This run uses the IHP SG13G2 PDK with a modified .lib file. The gates' delay, capacitance and power values were changed, so the results differ from those of the original IHP SG13G2. The other PDK files (.lef, .gds, wire RC) are unchanged.

File: config.mk
export PLATFORM = ihp-sg13g2
export DESIGN_NAME = coin_accumulator
export DESIGN_NICKNAME = d
export VERILOG_FILES = /design/src/rtl/coin_accumulator.sv
export SDC_FILE = /design/constraint.sdc
export NUM_CORES = 1
export LEC_CHECK = 0
export BUFFER_PORTS_ARGS = -buffer_cell sg13g2_buf_2
export CAP_MARGIN = 0
export CORE_MARGIN = 22
export CORE_UTILIZATION = 40
export CTS_CLUSTER_DIAMETER = 80
export DETAILED_ROUTE_END_ITERATION = 10
export LIB_FILES = /design/modified/sg13g2_stdcell_typ_1p20V_25C.lib
export MAX_ROUTING_LAYER = Metal4
export PLACE_DENSITY = 0.66
export SETUP_SLACK_MARGIN = 0.3
export SYNTH_ARGS = -nofsm -noshare
export SYNTH_HDL_FRONTEND = slang
export SYNTH_SLANG_ARGS = --single-unit
File: constraint.sdc
create_clock -name clk -period 2 [get_ports clk]
set_input_delay 0.1 -clock clk [delete_from_list [all_inputs] [get_ports clk]]
set_output_delay 0.1 -clock clk [all_outputs]
set_load 0.02 [all_outputs]
File: src/rtl/coin_accumulator.sv
// -----------------------------------------------------------------------------
// coin_accumulator
//
// Credit front end of the vending machine. It sums coin pulses into a 4-bit
// credit and arbitrates cancel, product selection and the inactivity timeout.
// It drives the downstream change/balance stage with total, vendA and vendB.
// It also rejects coins that cannot be taken and refunds unspent credit.
//
// Parameters
//   COSTO_A      price of product A, in credit units
//   COSTO_B      price of product B, in credit units
//   MAX_TOTAL    highest credit held (<= 15)
//   TIMEOUT_CYC  idle CREDIT cycles before auto-refund (1..65535)
//
// Ports
//   clk          in   system clock, rising edge
//   rst_n        in   asynchronous active-low reset
//   coin1        in   1-cycle pulse, 1-unit coin inserted
//   coin2        in   1-cycle pulse, 2-unit coin inserted
//   sel_a        in   1-cycle pulse, product A requested
//   sel_b        in   1-cycle pulse, product B requested
//   cancel       in   1-cycle pulse, refund request
//   total        out  current credit, registered
//   vendA        out  1-cycle vend strobe for product A, registered
//   vendB        out  1-cycle vend strobe for product B, registered
//   refund       out  refunded amount, valid while refund_vld is high, else 0
//   refund_vld   out  1-cycle refund strobe
//   coin_reject  out  1-cycle pulse: the previous cycle's coin(s) were returned
//   no_credit    out  1-cycle pulse: a selection was refused for low credit
//   busy         out  high in VEND, REFUND and CLEAR
// -----------------------------------------------------------------------------
module coin_accumulator #(
  parameter int unsigned COSTO_A     = 2,
  parameter int unsigned COSTO_B     = 3,
  parameter int unsigned MAX_TOTAL   = 15,
  parameter int unsigned TIMEOUT_CYC = 255
) (
  input  logic       clk,
  input  logic       rst_n,
  input  logic       coin1,
  input  logic       coin2,
  input  logic       sel_a,
  input  logic       sel_b,
  input  logic       cancel,
  output logic [3:0] total,
  output logic       vendA,
  output logic       vendB,
  output logic [3:0] refund,
  output logic       refund_vld,
  output logic       coin_reject,
  output logic       no_credit,
  output logic       busy
);

  typedef enum logic [2:0] {
    IDLE   = 3'd0,  // total == 0, waiting for the first coin
    CREDIT = 3'd1,  // total > 0, accepting coins and selections
    VEND   = 3'd2,  // vend strobe cycle, total held for the downstream stage
    REFUND = 3'd3,  // refund strobe cycle
    CLEAR  = 3'd4   // total zeroed, one cycle before returning to IDLE
  } state_t;

  state_t      state, state_nxt;
  logic [15:0] idle_cnt, idle_cnt_nxt;

  logic [3:0]  total_nxt;
  logic        vend_a_nxt, vend_b_nxt;
  logic [3:0]  refund_nxt;
  logic        refund_vld_nxt;
  logic        coin_reject_nxt;
  logic        no_credit_nxt;

  // coin1 weighs 1 and coin2 weighs 2, so the pair is already the binary sum.
  logic [1:0]  add;
  logic [4:0]  sum;
  logic        coin_any;
  logic        coin_fits;
  logic        afford_a, afford_b;
  logic        take_a, take_b;
  logic [16:0] idle_cnt_inc;
  logic        timeout_hit;

  assign add          = {coin2, coin1};
  assign coin_any     = coin1 | coin2;
  // Five bits hold 15 + 3 without wrapping, so the bound check is exact.
  assign sum          = {1'b0, total} + {3'b000, add};
  assign coin_fits    = ({27'd0, sum} <= MAX_TOTAL);
  assign afford_a     = ({28'd0, total} >= COSTO_A);
  assign afford_b     = ({28'd0, total} >= COSTO_B);
  // A wins a joint request when it is affordable; B is considered only if A
  // was not taken.
  assign take_a       = sel_a & afford_a;
  assign take_b       = sel_b & afford_b & ~take_a;
  assign idle_cnt_inc = {1'b0, idle_cnt} + 17'd1;
  assign timeout_hit  = ({15'd0, idle_cnt_inc} == TIMEOUT_CYC);

  assign busy = (state == VEND) || (state == REFUND) || (state == CLEAR);

  // NOTE: every signal driven here is given a default before the case
  // statement, so no path can leave one unassigned and infer a latch.
  always_comb begin
    state_nxt       = state;
    total_nxt       = total;
    idle_cnt_nxt    = '0;
    vend_a_nxt      = 1'b0;
    vend_b_nxt      = 1'b0;
    refund_nxt      = '0;
    refund_vld_nxt  = 1'b0;
    coin_reject_nxt = 1'b0;
    no_credit_nxt   = 1'b0;

    case (state)
      IDLE: begin
        // Selections and cancel carry no meaning without credit.
        if (coin_any) begin
          if (coin_fits) begin
            total_nxt = sum[3:0];
            state_nxt = CREDIT;
          end else begin
            coin_reject_nxt = 1'b1;
          end
        end
      end

      CREDIT: begin
        if (cancel) begin
          state_nxt       = REFUND;
          refund_nxt      = total;
          refund_vld_nxt  = 1'b1;
          coin_reject_nxt = coin_any;
        end else begin
          // A refused selection still lets a lower-priority select or coin
          // through in the same cycle.
          no_credit_nxt = (sel_a & ~afford_a) | (sel_b & ~afford_b & ~take_a);

          if (take_a || take_b) begin
            // total stays put so downstream sees it together with vendX.
            state_nxt       = VEND;
            vend_a_nxt      = take_a;
            vend_b_nxt      = take_b;
            coin_reject_nxt = coin_any;
          end else if (coin_any && coin_fits) begin
            total_nxt = sum[3:0];
          end else begin
            // An idle cycle: no coin accepted (a rejected coin also counts).
            coin_reject_nxt = coin_any;
            if (timeout_hit) begin
              state_nxt      = REFUND;
              refund_nxt     = total;
              refund_vld_nxt = 1'b1;
            end else begin
              idle_cnt_nxt = idle_cnt_inc[15:0];
            end
          end
        end
      end

      VEND, REFUND: begin
        state_nxt       = CLEAR;
        total_nxt       = '0;
        coin_reject_nxt = coin_any;
      end

      CLEAR: begin
        state_nxt       = IDLE;
        coin_reject_nxt = coin_any;
      end

      default: begin
        state_nxt = IDLE;
        total_nxt = '0;
      end
    endcase
  end

  // NOTE: state is updated with non-blocking assignments so that every
  // register samples the pre-edge values, independent of statement order.
  always_ff @(posedge clk or negedge rst_n) begin
    if (!rst_n) begin
      state       <= IDLE;
      total       <= '0;
      idle_cnt    <= '0;
      vendA       <= 1'b0;
      vendB       <= 1'b0;
      refund      <= '0;
      refund_vld  <= 1'b0;
      coin_reject <= 1'b0;
      no_credit   <= 1'b0;
    end else begin
      state       <= state_nxt;
      total       <= total_nxt;
      idle_cnt    <= idle_cnt_nxt;
      vendA       <= vend_a_nxt;
      vendB       <= vend_b_nxt;
      refund      <= refund_nxt;
      refund_vld  <= refund_vld_nxt;
      coin_reject <= coin_reject_nxt;
      no_credit   <= no_credit_nxt;
    end
  end

endmodule

File: ihp-sg13g2_excerpts/config.mk
# From ihp-sg13g2/config.mk (excerpt)
# A value set with ?= is a default, which the design's own settings replace.
export DONT_USE_CELLS += \
sg13g2_lgcp_1 \
sg13g2_sighold \
sg13g2_slgcp_1 \
sg13g2_dfrbp_2
export IO_PLACER_V ?= Metal2
export IO_PLACER_H ?= Metal3
export CORE_MARGIN ?= 17.5
export PLACE_DENSITY ?= 0.65
export MIN_ROUTING_LAYER    ?= Metal2
export MAX_ROUTING_LAYER    ?= Metal5
File: ihp-sg13g2_excerpts/tech.lef
# From ihp-sg13g2/lef/sg13g2_tech.lef (excerpt)
LAYER Metal1
  TYPE ROUTING ;
  DIRECTION HORIZONTAL ;
  PITCH 0.42 ;
  WIDTH 0.16 ;
END Metal1
LAYER Metal2
  TYPE ROUTING ;
  DIRECTION VERTICAL ;
  PITCH 0.48 ;
  WIDTH 0.20 ;
END Metal2
LAYER Metal3
  TYPE ROUTING ;
  DIRECTION HORIZONTAL ;
  PITCH 0.42 ;
  WIDTH 0.20 ;
END Metal3
LAYER Metal4
  TYPE ROUTING ;
  DIRECTION VERTICAL ;
  PITCH 0.48 ;
  WIDTH 0.20 ;
END Metal4
LAYER Metal5
  TYPE ROUTING ;
  DIRECTION HORIZONTAL ;
  PITCH 0.42 ;
  WIDTH 0.20 ;
END Metal5
# From ihp-sg13g2/lef/sg13g2_stdcell.lef (excerpt)
SITE CoreSite
  CLASS CORE ;
  SIZE 0.48 BY 3.78 ;
END CoreSite
File: ihp-sg13g2_excerpts/setRC.tcl
# From ihp-sg13g2/setRC.tcl (excerpt)
# Resistance in kohm and capacitance in pF, per um of wire. Final timing uses extracted values instead.
set_layer_rc -layer Metal2 -resistance 2.53519E-03 -capacitance 1.69121E-04
set_layer_rc -layer Metal3 -resistance 1.54329E-03 -capacitance 1.82832E-04
set_layer_rc -layer Metal4 -resistance 6.31424E-04 -capacitance 1.66454E-04
set_layer_rc -layer Metal5 -resistance 6.84051E-04 -capacitance 8.57431E-05
set_wire_rc -signal -resistance 2.07259E-03 -capacitance 1.73072E-04
set_wire_rc -clock -resistance 2.48603E-03 -capacitance 1.44812E-04
File: ihp-sg13g2_excerpts/modified/cells.lib
/* modified .lib (not the original values) */
/* Excerpt of the modified library that the flow read. It holds, for a selection of cell families,
   the type with the most instances after synthesis of the first run. It also covers part of the
   worst setup path after synthesis of the first run. Delay tables are given for some arcs of that
   path, cut to the rows and columns near its slews and loads. Where several tables fit an arc's
   edges, the slowest sets its delay; tables that set no delay on this path are left out. The other
   tables are samples, cut to their first index points. Other cells, attributes and tables are
   omitted. */
/* /design/modified/sg13g2_stdcell_typ_1p20V_25C.lib (modified) */
library (sg13g2_stdcell_typ_1p20V_25C) {
  delay_model : table_lookup;
  capacitive_load_unit (1,pf);
  leakage_power_unit : "1pW";
  time_unit : "1ns";
  voltage_unit : "1V";
  input_threshold_pct_fall : 50;
  input_threshold_pct_rise : 50;
  nom_voltage : 1.2;
  output_threshold_pct_fall : 50;
  output_threshold_pct_rise : 50;
  slew_lower_threshold_pct_fall : 20;
  slew_lower_threshold_pct_rise : 20;
  slew_upper_threshold_pct_fall : 80;
  slew_upper_threshold_pct_rise : 80;
  power_lut_template (POWER_7x7ds1) {
    variable_1 : input_transition_time;
    variable_2 : total_output_net_capacitance;
  }
  lu_table_template (TIMING_DELAY_7x7ds1) {
    variable_1 : input_net_transition;
    variable_2 : total_output_net_capacitance;
  }
  power_lut_template (passive_POWER_7x1ds1) {
    variable_1 : input_transition_time;
  }
  cell (sg13g2_a21oi_1) {
    area : 9.072;
    cell_leakage_power : 57.2385;
    pin (Y) {
      direction : "output";
      function : "!((A1*A2)+B1)";
      timing () {
        related_pin : "A1";
        timing_sense : negative_unate;
        timing_type : combinational;
        cell_rise (TIMING_DELAY_7x7ds1) {
          index_1 ("0.0186, 0.0966, 0.174");
          index_2 ("0.001, 0.0234");
          values ( \
            "0.0389355, 0.148323", \
            "0.0602977, 0.175264", \
            "0.0719914, 0.197915" \
          );
        }
      }
    }
    pin (A1) {
      direction : "input";
      capacitance : 0.00217002;
    }
    pin (A2) {
      direction : "input";
      capacitance : 0.00219563;
    }
    pin (B1) {
      direction : "input";
      capacitance : 0.00207237;
    }
  }
  cell (sg13g2_and3_1) {
    area : 12.7008;
    cell_leakage_power : 149.595;
    pin (X) {
      direction : "output";
      function : "(A*B*C)";
      timing () {
        related_pin : "A";
        timing_sense : positive_unate;
        timing_type : combinational;
        cell_rise (TIMING_DELAY_7x7ds1) {
          index_1 ("0.0186, 0.0966, 0.174");
          index_2 ("0.001, 0.0234, 0.039");
          values ( \
            "0.0943954, 0.173783, 0.219945", \
            "0.127785, 0.207709, 0.254172", \
            "0.152091, 0.233627, 0.280114" \
          );
        }
      }
    }
    pin (A) {
      direction : "input";
      capacitance : 0.00266251;
    }
    pin (B) {
      direction : "input";
      capacitance : 0.00264013;
    }
    pin (C) {
      direction : "input";
      capacitance : 0.0026486;
    }
  }
  cell (sg13g2_buf_1) {
    area : 7.2576;
    cell_leakage_power : 91.5631;
    pin (X) {
      direction : "output";
      function : "A";
    }
    pin (A) {
      direction : "input";
      capacitance : 0.00156174;
    }
  }
  cell (sg13g2_buf_4) {
    area : 14.5152;
    pin (X) {
      direction : "output";
      function : "A";
      timing () {
        related_pin : "A";
        timing_sense : positive_unate;
        timing_type : combinational;
        cell_rise (TIMING_DELAY_7x7ds1) {
          index_1 ("0.0186, 0.0966");
          index_2 ("0.001, 0.0936");
          values ( \
            "0.0793662, 0.164049", \
            "0.126069, 0.212076" \
          );
        }
      }
    }
    pin (A) {
      direction : "input";
      capacitance : 0.00255448;
    }
  }
  cell (sg13g2_dfrbpq_1) {
    area : 48.9888;
    cell_leakage_power : 408.413;
    pin (Q) {
      direction : "output";
      function : "IQ";
      timing () {
        related_pin : "CLK";
        timing_sense : non_unate;
        timing_type : rising_edge;
        cell_rise (TIMING_DELAY_7x7ds1) {
          index_1 ("0.0186, 0.0966, 0.174");
          index_2 ("0.001, 0.0234, 0.039");
          values ( \
            "0.118797, 0.168383, 0.201303", \
            "0.147351, 0.197374, 0.230382", \
            "0.16686, 0.21679, 0.24979" \
          );
        }
      }
    }
    pin (CLK) {
      direction : "input";
      capacitance : 0.00232653;
      internal_power () {
        rise_power (passive_POWER_7x1ds1) {
          index_1 ("0.0186, 0.0966, 0.174");
          values ( \
            "0.0187796, 0.0181228, 0.0181677" \
          );
        }
      }
    }
    pin (D) {
      direction : "input";
      capacitance : 0.00119248;
    }
    pin (RESET_B) {
      direction : "input";
      capacitance : 0.00427279;
    }
    ff (IQ,IQN) {
      clear : "RESET_B'";
      clocked_on : "CLK";
      next_state : "D";
    }
  }
  cell (sg13g2_inv_1) {
    area : 5.4432;
    cell_leakage_power : 59.853;
    pin (Y) {
      direction : "output";
      function : "!(A)";
      timing () {
        related_pin : "A";
        timing_sense : negative_unate;
        timing_type : combinational;
        cell_rise (TIMING_DELAY_7x7ds1) {
          index_1 ("0.0186, 0.0966");
          index_2 ("0.001, 0.0234");
          values ( \
            "0.0265285, 0.109517", \
            "0.0513851, 0.164319" \
          );
        }
      }
    }
    pin (A) {
      direction : "input";
      capacitance : 0.00229396;
    }
  }
  cell (sg13g2_mux2_1) {
    area : 18.144;
    cell_leakage_power : 251.266;
    pin (X) {
      direction : "output";
      function : "(!S*A0)+(S*A1)";
      timing () {
        related_pin : "S";
        timing_sense : negative_unate;
        timing_type : combinational;
        when : "(A0 * !A1)";
        cell_fall (TIMING_DELAY_7x7ds1) {
          index_1 ("0.174, 0.3294");
          index_2 ("0.001, 0.0234");
          values ( \
            "0.214525, 0.28766", \
            "0.248398, 0.321637" \
          );
        }
      }
    }
    pin (A0) {
      direction : "input";
      capacitance : 0.00197419;
    }
    pin (A1) {
      direction : "input";
      capacitance : 0.00204807;
    }
    pin (S) {
      direction : "input";
      capacitance : 0.00358572;
    }
  }
  cell (sg13g2_nand2_1) {
    area : 7.2576;
    cell_leakage_power : 57.6844;
    pin (Y) {
      direction : "output";
      function : "!(A*B)";
      internal_power () {
        related_pin : "B";
        rise_power (POWER_7x7ds1) {
          index_1 ("0.0186, 0.0966");
          index_2 ("0.001, 0.0234");
          values ( \
            "0.0036253, 0.0038995", \
            "0.00334178, 0.00364651" \
          );
        }
      }
    }
    pin (A) {
      direction : "input";
      capacitance : 0.00291479;
    }
    pin (B) {
      direction : "input";
      capacitance : 0.0030079;
    }
  }
  cell (sg13g2_nand4_1) {
    area : 10.8864;
    pin (Y) {
      direction : "output";
      function : "!(A*B*C*D)";
      timing () {
        related_pin : "A";
        timing_sense : negative_unate;
        timing_type : combinational;
        cell_fall (TIMING_DELAY_7x7ds1) {
          index_1 ("0.0186, 0.0966, 0.174");
          index_2 ("0.001, 0.0234");
          values ( \
            "0.047428, 0.196054", \
            "0.0691256, 0.223686", \
            "0.0844135, 0.251278" \
          );
        }
      }
    }
    pin (A) {
      direction : "input";
      capacitance : 0.00289974;
    }
    pin (B) {
      direction : "input";
      capacitance : 0.00304044;
    }
    pin (C) {
      direction : "input";
      capacitance : 0.00305936;
    }
    pin (D) {
      direction : "input";
      capacitance : 0.00302933;
    }
  }
  cell (sg13g2_nor2_1) {
    area : 7.2576;
    cell_leakage_power : 75.4604;
    pin (Y) {
      direction : "output";
      function : "!(A+B)";
    }
    pin (A) {
      direction : "input";
      capacitance : 0.00261498;
    }
    pin (B) {
      direction : "input";
      capacitance : 0.00251039;
    }
  }
  cell (sg13g2_nor2_2) {
    area : 10.8864;
    pin (Y) {
      direction : "output";
      function : "!(A+B)";
      timing () {
        related_pin : "A";
        timing_sense : negative_unate;
        timing_type : combinational;
        cell_fall (TIMING_DELAY_7x7ds1) {
          index_1 ("0.0186, 0.0966, 0.174");
          index_2 ("0.001, 0.0234");
          values ( \
            "0.0312111, 0.0670783", \
            "0.0645347, 0.121395", \
            "0.0832773, 0.15812" \
          );
        }
      }
    }
    pin (A) {
      direction : "input";
      capacitance : 0.00499086;
    }
    pin (B) {
      direction : "input";
      capacitance : 0.00481972;
    }
  }
  cell (sg13g2_o21ai_1) {
    area : 9.072;
    cell_leakage_power : 132.972;
    pin (Y) {
      direction : "output";
      function : "!((A1+A2)*B1)";
      timing () {
        related_pin : "A1";
        timing_sense : negative_unate;
        timing_type : combinational;
        cell_rise (TIMING_DELAY_7x7ds1) {
          index_1 ("0.0186, 0.0966, 0.174");
          index_2 ("0.001, 0.0234, 0.039");
          values ( \
            "0.0915729, 0.306369, 0.453448", \
            "0.130627, 0.350764, 0.498231", \
            "0.156021, 0.388758, 0.536765" \
          );
        }
      }
    }
    pin (A1) {
      direction : "input";
      capacitance : 0.00242752;
    }
    pin (A2) {
      direction : "input";
      capacitance : 0.00240523;
    }
    pin (B1) {
      direction : "input";
      capacitance : 0.00231093;
    }
  }
  cell (sg13g2_or2_1) {
    area : 9.072;
    cell_leakage_power : 82.7244;
    pin (X) {
      direction : "output";
      function : "(A+B)";
      timing () {
        related_pin : "A";
        timing_sense : positive_unate;
        timing_type : combinational;
        cell_rise (TIMING_DELAY_7x7ds1) {
          index_1 ("0.0186, 0.0966");
          index_2 ("0.001, 0.0234, 0.039");
          values ( \
            "0.052421, 0.113777, 0.15417", \
            "0.0869833, 0.148826, 0.189268" \
          );
        }
      }
    }
    pin (A) {
      direction : "input";
      capacitance : 0.00212313;
    }
    pin (B) {
      direction : "input";
      capacitance : 0.00197552;
    }
  }
  cell (sg13g2_xor2_1) {
    area : 14.5152;
    cell_leakage_power : 127.524;
    pin (X) {
      direction : "output";
      function : "(A^B)";
      timing () {
        related_pin : "A";
        timing_sense : non_unate;
        timing_type : combinational;
        cell_rise (TIMING_DELAY_7x7ds1) {
          index_1 ("0.0186, 0.0966, 0.174");
          index_2 ("0.001, 0.0234, 0.039");
          values ( \
            "0.062837, 0.204014, 0.300705", \
            "0.0934534, 0.239431, 0.336437", \
            "0.11219, 0.269244, 0.367062" \
          );
        }
      }
      internal_power () {
        related_pin : "B";
        rise_power (POWER_7x7ds1) {
          index_1 ("0.0186, 0.0966, 0.174");
          index_2 ("0.001, 0.0234");
          values ( \
            "0.00927694, 0.00873031", \
            "0.00836716, 0.00829469", \
            "0.00816396, 0.00819161" \
          );
        }
      }
    }
    pin (A) {
      direction : "input";
      capacitance : 0.00499838;
    }
    pin (B) {
      direction : "input";
      capacitance : 0.00446798;
    }
  }
}
(results with the modified .lib)
### Word-level counts from Yosys, hierarchy flattened

Cells that the tools add are included.

| storage, ports and cells | value |
|---|---|
| register bits | 32 |
| input port bits | 7 |
| output and inout bits | 14 |
| word-level logic and storage cells | 89 |

| operators by class | value |
|---|---|
| add/sub/neg operators | 2 |
| magnitude comparators | 3 |
| equal/unequal tests | 12 |
| mux-type cells | 42 |
| bitwise gates (word level) | 12 |
| reductions and logical operators | 9 |

Operators by type and width:

| operator | count |
|---|---|
| $mux W16 | 5 |
| $mux W4 | 10 |
| $mux W1 | 18 |
| $mux W3 | 6 |
| $add A16 B1 Y17 const B | 1 |
| $eq A17 B8 Y1 const B | 1 |
| $pmux W4 S3 | 1 |
| $ne A2 B2 Y1 const B | 5 |
| $pmux W3 S3 | 1 |
| $ge A4 B2 Y1 const B | 2 |
| $ne A4 B4 Y1 const B | 2 |
| $and A1 B1 Y1 | 6 |
| $eq A3 B2 Y1 const B | 2 |
| $reduce_and A6 Y1 | 1 |
| $add A4 B2 Y5 | 1 |
| $le A5 B4 Y1 const B | 1 |
| $not A1 Y1 | 4 |
| $reduce_and A4 Y1 | 1 |
| $eq A3 B1 Y1 const B | 1 |
| $eq A3 B3 Y1 const B | 1 |
| $logic_not A3 Y1 | 1 |
| $logic_or A1 B1 Y1 | 3 |
| $pmux W1 S3 | 1 |
| $reduce_or A3 Y1 | 1 |
| other kinds (3) | 4 |

### Longest topological paths before layout

Gate-level depths: netlist of the first run.

| logic depth | value |
|---|---|
| depth after elaboration | 8 |
| gate-level depth with buffers | 7 |
| depth with buffers taken out | 5 |

### Least setup slack after synthesis of the first run

OpenSTA, ideal clock, no wires.

| timing path | value |
|---|---|
| path kind | flip-flop to flip-flop |
| start point | register idle_cnt[0] |
| end point | register idle_cnt[1] |
| library setup time | 0.092 ns |
| arrival | 1.242 ns |
| required time | 1.908 ns |
| slack | 0.666 ns |
| stages on the path, launching flop included | 8 |
| path buffers | 2 |
| clock period less this slack | 1.334 ns |
| cell sequence | dfrbpq_1 > buf_8 > nand4_1 > nor4_2 > mux2_1 > o21ai_1 > buf_4 > nor2_2 |

| between the ends | value |
|---|---|
| longest elaborated chain between the ends | 7 |

RTL lines:

| element | line | RTL |
|---|---|---|
| start, declared | 64 | `logic [15:0] idle_cnt, idle_cnt_nxt;` |
| start signal, assigned | 192 | `idle_cnt <= idle_cnt_nxt;` |
| $add A16 B1 Y17 * | 94 | `assign idle_cnt_inc = {1'b0, idle_cnt} + 17'd1;` |
| $eq A17 B8 Y1 | 95 | `assign timeout_hit = ({15'd0, idle_cnt_inc} == TIMEOUT_CYC);` |
| $mux W16 * | 147 | `if (timeout_hit) begin` |
| $mux W16 * | 142 | `end else if (coin_any && coin_fits) begin` |
| $mux W16 * | 136 | `if (take_a \|\| take_b) begin` |
| $mux W16 * | 126 | `if (cancel) begin` |
| $mux W16 * | 112 | `case (state)` |
| via idle_cnt_nxt[1] | 64 |  |

Mark *: on every way through the listed nets, which the timed path passes. The rest lies on a longest branch.
A chain may end at the register's enable or synchronous reset.

### Final worst setup path of the first run

| timing path | value |
|---|---|
| start point | register idle_cnt[0] |
| end point | register idle_cnt[2] |

The elaborated chain is that of the path after synthesis.

### The excerpt's cells in the synthesized netlist of the first run

Cells by type:

| cell type | count | area (um^2) |
|---|---|---|
| dfrbpq_1 | 32 | 1,567.6 |
| nand2_1 | 22 | 159.7 |
| nor2_1 | 21 | 152.4 |
| o21ai_1 | 13 | 117.9 |
| xor2_1 | 11 | 159.7 |
| a21oi_1 | 10 | 90.7 |
| inv_1 | 10 | 54.4 |
| nor2_2 | 8 | 87.1 |
| buf_1 | 8 | 58.1 |
| nand4_1 | 7 | 76.2 |
| and3_1 | 4 | 50.8 |
| mux2_1 | 3 | 54.4 |
| or2_1 | 2 | 18.1 |
| buf_4 | 1 | 14.5 |
| other types (17) | 45 | 508.0 |
| total | 197 | 3,169.7 |

### Cell delays on the worst setup path before layout of the first run

OpenSTA, ideal clock, no wires.

| launch | value |
|---|---|
| path kind | flip-flop to flip-flop |
| clock arrival at the launching flip-flop | 0.0000 ns |

Arcs:

| cell type | pins | transitions | input transition (ns) | output load (pF) | cell delay (ns) | output arrival (ns) |
|---|---|---|---|---|---|---|
| dfrbpq_1 | CLK -> Q | rise -> rise | 0.0000 | 0.0060 | 0.1230 | 0.1230 |
| buf_8 | A -> X | rise -> rise | 0.0276 | 0.0212 | 0.0764 | 0.1994 |
| nand4_1 | A -> Y | rise -> fall | 0.0275 | 0.0146 | 0.1404 | 0.3398 |
| nor4_2 | B -> Y | fall -> rise | 0.1609 | 0.0179 | 0.3287 | 0.6685 |
| mux2_1 | S -> X | rise -> fall | 0.2887 | 0.0024 | 0.2440 | 0.9125 |
| o21ai_1 | A1 -> Y | fall -> rise | 0.0378 | 0.0027 | 0.1172 | 1.0297 |
| buf_4 | A -> X | rise -> rise | 0.0942 | 0.0396 | 0.1604 | 1.1902 |
| nor2_2 | A -> Y | rise -> fall | 0.0649 | 0.0012 | 0.0514 | 1.2416 |

| end of the path | value |
|---|---|
| arrival | 1.2416 ns |
| required time | 1.9080 ns |
| slack | 0.6664 ns |

(results with the modified .lib)
==> results.yml, run 1 <==
timing:
  tightestPinTransition_ps: 366.9
  slew_violations: 0
  hold_viol: 0
  finalCritPeriodShare: 0.7730
  setup_viol: 0
  fmax_mhz: 646.8
  period_needed_ps: 1546
  timing.hold.ws_ps: 36.77
  clock_skew_ps: 3.505
  timing.final.ws_setup_ps: 454.0
  grt_setup_unrepaired: "false"
  relSlewSlack: 0.8537
  tns_ps: 0
  drv_fanout: 0
place:
  portBuffers: 20
  place.gp.congestion: 0.5786
  dpl_worst_slack_ps: 418.9
  placed_area_um2: 3304
  dp_hpwl_mm: 3.844
die:
  dieArea_um2: 17690
  core_um2: 7720
  die_height_um: 133.0
  taps: 0
  start_util: 0.4106
  fp.dieW_um: 133.0
  core.rowCount: 23
  ios: 21
layout:
  drive_above_1_share: 0.1749
  nets: 232
  diodes: 0
  syn_to_final_growth_pct: 8.357
  final_cell_area_um2: 3435
  fill_cells: 478
pwr:
  power.density_nw_per_um2: 789.2
  power_leakage_uw: 0.1948
  power_uw: 2710
  ir_drop_mv: 5.303
clock_network:
  cts_tree: "done"
  clkSinkCount: 32
  clockRootBuffer: "buf_4"
  clk_pin_slew_ps: 40
  postCtsSetupRepairBufs: 0
  cts_htree_levels: 3
  clockBufferDepth: 2
  cts_resized: 0
  cts_buffers: 9
  cts_hold_buf: 0
  clk_latency_ps: 230
detailed_routing:
  drtIter0Drc: 46
  drc_errors: 0
  antenna_left: 0
  wl_per_cell_um: 22.29
  dr_total_vias: 1366
  wl_mm: 4.970
  routed-wl-metal3_mm: 2.260
  wl_metal4_um: 6
  metal2_length_mm: 2.704
  viasPerCell: 6.126
  firstDrtPassIters: 4
grt:
  grt_pass1_wl_mm: 8.323
  gr-usage-all-layers: 0.05883
  antenna_found_initial: 0
  grt_max_degree: 9
  gr-total-overflow: 0
  grt_pass1_vias: 1461
yosys:
  synth.most_common_cell: "dfrbpq_1"
  synthCells: 197
  syn-cell-area_um2: 3170
  ys_seq_elements: 32
  ys_seq_area_frac: 0.4946
  yosys-top-cells-area: "dfrbpq_1 49%, nand2_1 5.0%, xor2_1 5.0%"
  syn_avg_cell_area_um2: 16.09
  synthFlopType: "dfrbpq_1"
  post-synth-top-area-fraction: 0.4946
  synth_cell_types: 31
  synth_nets: 204
  yosys.area.top_type: "dfrbpq_1"
  synthTopCellsByCount: "32 x dfrbpq_1, 22 x nand2_1, 21 x nor2_1"
  yosys_warnings: 1
worst_setup_path:
  path_class: "reg2reg"
  start_kind: "flip-flop"
  endpoint_kind: "flip-flop"
  crit_required_ps: 2130
  cp_max_fo: 8
  critPathArrivalTime_ps: 1680
outcome:
  outcome: "complete, no violations"
min_path:
  hold_class: "in2async"
run:
  drv_cap: 0
[critical path: stages (launching register included)]
cell and delay (ps):
dfrbpq_1 180, nand4_1 190, nor4_2 360, mux2_1 260
o21ai_1 110, buf_1 240, nor2_2 100
[area by class of cell]
class / instances / area, um2 / area share
multi-input cells: 144 / 1442 / 0.4200
repair buffers: 28 / 239.5 / 0.06973
inverters: 10 / 54.43 / 0.01585
flip-flops and latches: 32 / 1568 / 0.4564
clock buffers: 9 / 130.6 / 0.03803
[flip-flops by register name (all words and copies together) (netlist names)]
| signal | count |
|---|---|
| state | 3 |
| total | 4 |
| vendB | 1 |
| idle_cnt | 16 |
| coin_reject | 1 |
| refund_vld | 1 |
| refund | 4 |
| vendA | 1 |
| no_credit | 1 |
[report_power, final]
group	switching, uW	internal [uW]	total, uW
Combinational	263	270	533
Sequential	48.2	1700	1750
Clock	121	307	429
Total	433	2280	2710
[metrics by stage]
stage	util	instances
2_1_floorplan	-	197
3_3_place_gp	0.4280	214
3_5_place_dp	0.4280	214
4_1_cts	0.4449	223
5_1_grt	0.4449	223
6_report	0.4449	223
[routing by layer]
layer,up-vias,GRT usage,share of wire
Metal2,616,0.1024,0.54
Metal4,0,0,0.0012
Metal1,744,-,-
Metal3,6,0.07035,0.45
Metal5,-,-,0
[kinds of logic (layout without fill, tap and decap cells)]
family / Yosys count / after routing / synth area share
compound gates: 28 / 28 / 0.08585
mux: 4 / 4 / 0.02347
simple gates: 97 / 97 / 0.2770
xor+xnor: 15 / 15 / 0.06869
buf+inv: 21 / 47 / 0.05037
flops: 32 / 32 / 0.4946
[path summary, 6_finish.rpt]
kind,start,endpoint,slack [ps],cells after the start
max,idle_cnt[0],idle_cnt[2],450,6
min,rst_n,total[0],40,1
max reg2reg,idle_cnt[0],idle_cnt[2],450,6
min reg2reg,state[1],total[2],230,1
max in group asynchronous,rst_n,coin_reject,1440,3
min in group clk,sel_a,vendB,50,2
[cells in the final DEF (no fill, tap or decap), types with 8 or more instances in the layout]
cell type	instances
dfrbpq_1	32
nand3_1	11
buf_1	8
nor2_2	8
nand2_1	22
inv_1	10
nor2_1	21
buf_2	20
a21oi_1	10
buf_4	9
xor2_1	11
o21ai_1	13
No activity file was read; power rests on OpenSTA's default activity.
==> run 2, diff against run 1 <==
==> constraint.sdc (replaced) <==
create_clock -name clk -period 1.47 [get_ports clk]
set_input_delay 0.0735 -clock clk [delete_from_list [all_inputs] [get_ports clk]]
set_output_delay 0.0735 -clock clk [all_outputs]
set_load 0.02 [all_outputs]
(results with the modified .lib)
==> results.yml, run 2 (synthesis results as in run 1) <==
timing:
  slew_violations: 0
  grt_setup_unrepaired: "true"
  tns_ps: 0
  period_needed_ps: 1179
  relSlewSlack: 0.8792
  fmax_mhz: 847.8
  setup_viol: 0
  clock_skew_ps: 7.493
  finalCritPeriodShare: 0.8024
  hold_viol: 0
  drv_fanout: 0
  tightestPinTransition_ps: 303.0
layout:
  drive_above_1_share: 0.2727
  largest_reg_flops: 16
  syn_to_final_growth_pct: 19.40
  final_common_cell: "buf_2"
  diodes: 0
  reg_top3: "idle_cnt (16), refund (4), total (4)"
  regMostFlops: "idle_cnt"
  fill_cells: 470
  nets: 262
  final_cell_area_um2: 3785
  most-common-layout-cells: "29 x buf_2, 26 x buf_1, 24 x dfrbpq_1, 20 x nand2_1, 20 x nor2_1"
clock_network:
  clkSinkCount: 32
  clk_pin_slew_ps: 40
  cts_tree: "done"
  cts_htree_levels: 3
  clockBufferDepth: 2
  clk_latency_ps: 230
  cts_buffers: 9
  clockRootBuffer: "buf_4"
place:
  portBuffers: 20
  place.gp.congestion: 0.5774
  placed_area_um2: 3348
  dp_hpwl_mm: 3.954
die:
  start_util: 0.4106
  core.rowCount: 23
  taps: 0
  ios: 21
  dieArea_um2: 17690
  core_um2: 7720
  die_height_um: 133.0
  fp.dieW_um: 133.0
detailed_routing:
  viasPerCell: 5.751
  wl_mm: 5.497
  routed-wl-metal3_mm: 2.258
  antenna_left: 0
  drtIter0Drc: 66
  wl_metal4_um: 123
  dr_total_vias: 1455
  metal2_length_mm: 3.115
  wl_per_cell_um: 21.73
  drc_errors: 0
  firstDrtPassIters: 4
pwr:
  power.density_nw_per_um2: 1000
  pwr-share-comb: 0.216
  power_leakage_uw: 0.1833
  seqPwrFrac: 0.631
  swShare: 0.1609
  switchingPower_uw: 609.3
  ir_drop_mv: 9.214
  p_int_uw: 3177
  p_clk_frac: 0.153
worst_setup_path:
  critical_path.top_delay_family: "buffers and inverters"
  cp.depth: 8
  cp-startpoint: "idle_cnt[5]"
  slowest_stage: "mux2_2"
  crit_required_ps: 1610
  crit_top_cell: "buf_2"
  ff2ff_path_depth: 8
  rr_startpoint: "idle_cnt[5]"
  cpPeakStageDelay_ps: 200
  reg2reg_slack_ps: 290
  cp_cell_sequence: "nand4_1 -> buf_2 -> nor4_2 -> buf_2 -> mux2_2 -> nand4_1 -> buf_2 -> a21oi_2"
  critPathArrivalTime_ps: 1320
  regToRegEndpoint: "refund[0]"
  path_class: "reg2reg"
  crit_buf_inv: 3
  start_kind: "flip-flop"
  crit_end: "refund[0]"
  endpoint_kind: "flip-flop"
  cp_max_fo: 4
grt:
  grt_pass1_wl_mm: 8.287
  gr-usage-all-layers: 0.05955
  grt_pass1_vias: 1465
  gr-total-overflow: 0
  grt_max_degree: 9
  antenna_found_initial: 0
min_path:
  hold_class: "in2reg"
outcome:
  outcome: "complete, no violations"
run:
  drv_cap: 0
## run 2: cell count changes in the layout (fill, tap and decap cells not counted), sizes merged
cell,before,now
dlygate4sd3,0,1
buf,37,66
## run 2: power by group through the flow
stage | combinational (uW) | clock [uW] | sequential (uW)
after floorplan | 484 | 0 | 2420
after global placement | 741 | 0 | 2410
after detailed placement | 745 | 0 | 2410
after CTS | 756 | 592 | 2390
after global routing | 892 | 625 | 2400
final | 818 | 578 | 2390
## run 2: metal layers
| layer | GRT usage | share of wire | vias up |
|---|---|---|---|
| Metal1 | - | - | 805 |
| Metal3 | 0.06574 | 0.41 | 17 |
| Metal2 | 0.1109 | 0.57 | 633 |
| Metal4 | 0 | 0.022 | 0 |
| Metal5 | - | 0 | - |
## run 2: what timing repair did
| item | in CTS | in global routing |
|---|---|---|
| setup endpoints to repair | 17 | 27 |
| setup buffers | 11 | 12 |
| hold buffers | 0 | 1 |
| hold endpoints to repair | 0 | 1 |
| pin swaps | 10 | 11 |
| gates cloned | 0 | 0 |
| gates resized for setup | 12 | 18 |
## run 2: metrics by stage
step | setup slack, ps | power (uW) | instances | util | hold WS (ps)
detailed placement | 124.2 | 3153 | 220 | 0.4336 | 225.3
CTS | 285.2 | 3733 | 240 | 0.4670 | 5.135
global placement | 160.7 | 3149 | 220 | 0.4336 | 222.1
finish | 290.5 | 3787 | 253 | 0.4902 | 41.29
floorplan | 179.9 | 2904 | 197 | - | 132.0
global route | 205.3 | 3917 | 253 | 0.4902 | 30.75
## run 2: worst min-delay path: stages
cell and delay [ps]:
buf_2 70, inv_1 40, nor4_1 50
## run 2: worst min-delay path by stage
stage / from / end / slack, ps / cells past startpoint
6_report: sel_b / vendB / 40 / 3
4_1_cts: sel_a / vendB / 5 / 2
3_3_place_gp: state[1] / total[2] / 220 / 1
5_1_grt: sel_a / vendA / 30 / 3
2_1_floorplan: sel_a / vendB / 130 / 1
3_5_place_dp: state[1] / total[2] / 230 / 1
## run 2: cell type report
type,count,area [um2],area share
Multi-Input combinational cell,144,1502,0.3969
Clock buffer,9,130.6,0.03452
Sequential cell,32,1582,0.4180
Inverter,10,54.43,0.01438
Timing Repair Buffer,58,515.3,0.1361
==> run 3, diff against run 2 <==
==> constraint.sdc (replaced) <==
create_clock -name clk -period 1.2 [get_ports clk]
set_input_delay 0.06 -clock clk [delete_from_list [all_inputs] [get_ports clk]]
set_output_delay 0.06 -clock clk [all_outputs]
set_load 0.02 [all_outputs]
(results with the modified .lib)
==> results.yml, run 3 (synthesis results as in run 1) <==
outcome:
  outcome: "complete, no violations"
grt:
  grt.metal3_usage: 0.07597
  gr-usage-metal4: 0
  top_usage_layer: "Metal2"
  metal2_usage: 0.1260
  gr-usage-all-layers: 0.06817
  antenna_found_initial: 0
  grt_pass1_vias: 1624
  grt_pass1_wl_mm: 9.446
  gr-total-overflow: 0
  grt_max_degree: 9
worst_setup_path:
  ff2ff_path_depth: 6
  cp_max_fo: 4
  reg2reg_slack_ps: 20
  crit_required_ps: 1350
  path_class: "reg2reg"
  start_kind: "flip-flop"
  regToRegEndpoint: "idle_cnt[2]"
  endpoint_kind: "flip-flop"
  rr_startpoint: "idle_cnt[11]"
  critPathArrivalTime_ps: 1330
timing:
  slew_violations: 0
  period_needed_ps: 1184
  grt_setup_unrepaired: "true"
  relSlewSlack: 0.9114
  hold_viol: 0
  drv_fanout: 0
  tightestPinTransition_ps: 222.2
  fmax_mhz: 844.6
  tns_ps: 0
  finalCritPeriodShare: 0.9866
  setup_viol: 0
  clock_skew_ps: 7.609
layout:
  nets: 278
  drive_above_1_share: 0.3188
  largest_reg_flops: 16
  diodes: 0
  reg_top3: "idle_cnt (16), refund (4), total (4)"
  final_common_cell: "buf_1"
  most-common-layout-cells: "42 x buf_1, 30 x buf_2, 27 x dfrbpq_1, 18 x nand2_1, 15 x nor2_2"
  regMostFlops: "idle_cnt"
  fill_cells: 437
  syn_to_final_growth_pct: 31.31
detailed_routing:
  drtIter0Drc: 51
  dr_total_vias: 1563
  viasPerCell: 5.663
  wl_per_cell_um: 22.79
  drc_errors: 0
  wl_mm: 6.290
  firstDrtPassIters: 4
  antenna_left: 0
die:
  core.rowCount: 23
  taps: 0
  start_util: 0.4106
  fp.dieW_um: 133.0
  die_height_um: 133.0
  ios: 21
  dieArea_um2: 17690
  core_um2: 7720
clock_network:
  cts_htree_levels: 3
  clk_latency_ps: 240
  cts_tree: "done"
  clk_pin_slew_ps: 40
  clockBufferDepth: 2
  cts_buffers: 9
  clockRootBuffer: "buf_4"
  clkSinkCount: 32
place:
  dp_hpwl_mm: 4.220
  place.gp.congestion: 0.6005
  portBuffers: 20
pwr:
  power_uw: 5272
  power_leakage_uw: 0.1750
  power.density_nw_per_um2: 1267
  ir_drop_mv: 16.56
run:
  drv_cap: 0
min_path:
  hold_class: "in2async"
-- run 3: routing by layer --
layer   routed length [um]  part of all wire  vias to the layer above
Metal2                3447              0.55                      693
Metal4                 139             0.022                        0
Metal5                   0                 0                        -
Metal3                2704              0.43                       28
Metal1                   -                 -                      842
-- run 3: power by group --
part           internal, uW  total, uW  switching [uW]
Sequential             2840       2930            91.4
Clock                   636        875             239
Combinational           919       1460             544
Total                  4400       5270             875
-- run 3: layout make-up --
cell class                 instances  area (um2)  area share
multi-input combinational        144        1580      0.3797
sequential                        32        1577      0.3788
clock buffer                      16       181.4     0.04359
timing repair buffer              74       765.7      0.1840
inverter                          10       58.06     0.01395
-- run 3: per-stage QoR --
step	worst slack (ps)	hold WS [ps]	std cells	cell area [um2]	util
3_5_place_dp	28.83	248.2	233	3498	0.4531
2_1_floorplan	-86.35	118.5	197	3241	-
4_1_cts	16.18	13.02	268	3908	0.5062
5_1_grt	-90.45	12.86	276	4162	0.5391
3_3_place_gp	36.05	242.0	233	3498	0.4531
6_report	16.05	18.91	276	4162	0.5391
-- run 3: worst max-delay path by stage --
stage | startpoint | to | depth (start not counted)
after floorplan | idle_cnt[0] | idle_cnt[1] | 7
after global placement | idle_cnt[2] | refund[0] | 6
after detailed placement | idle_cnt[2] | idle_cnt[1] | 6
after CTS | idle_cnt[1] | idle_cnt[2] | 6
after global routing | idle_cnt[3] | idle_cnt[2] | 8
final | idle_cnt[11] | idle_cnt[2] | 6
-- run 3: critical path: stages (launching register included) --
cell,delay (ps)
dfrbpq_1,150
nand4_1,110
nor4_2,240
mux2_1,230
o21ai_1,150
buf_2,170
nor2_2,50
-- run 3: repair_timing --
action	4_1_cts	5_1_grt
resized for setup	19	30
setup buffers	19	7
endpoints found under the hold margin	0	1
setup endpoints to repair	29	30
hold buffers	0	1
pin swaps	13	18
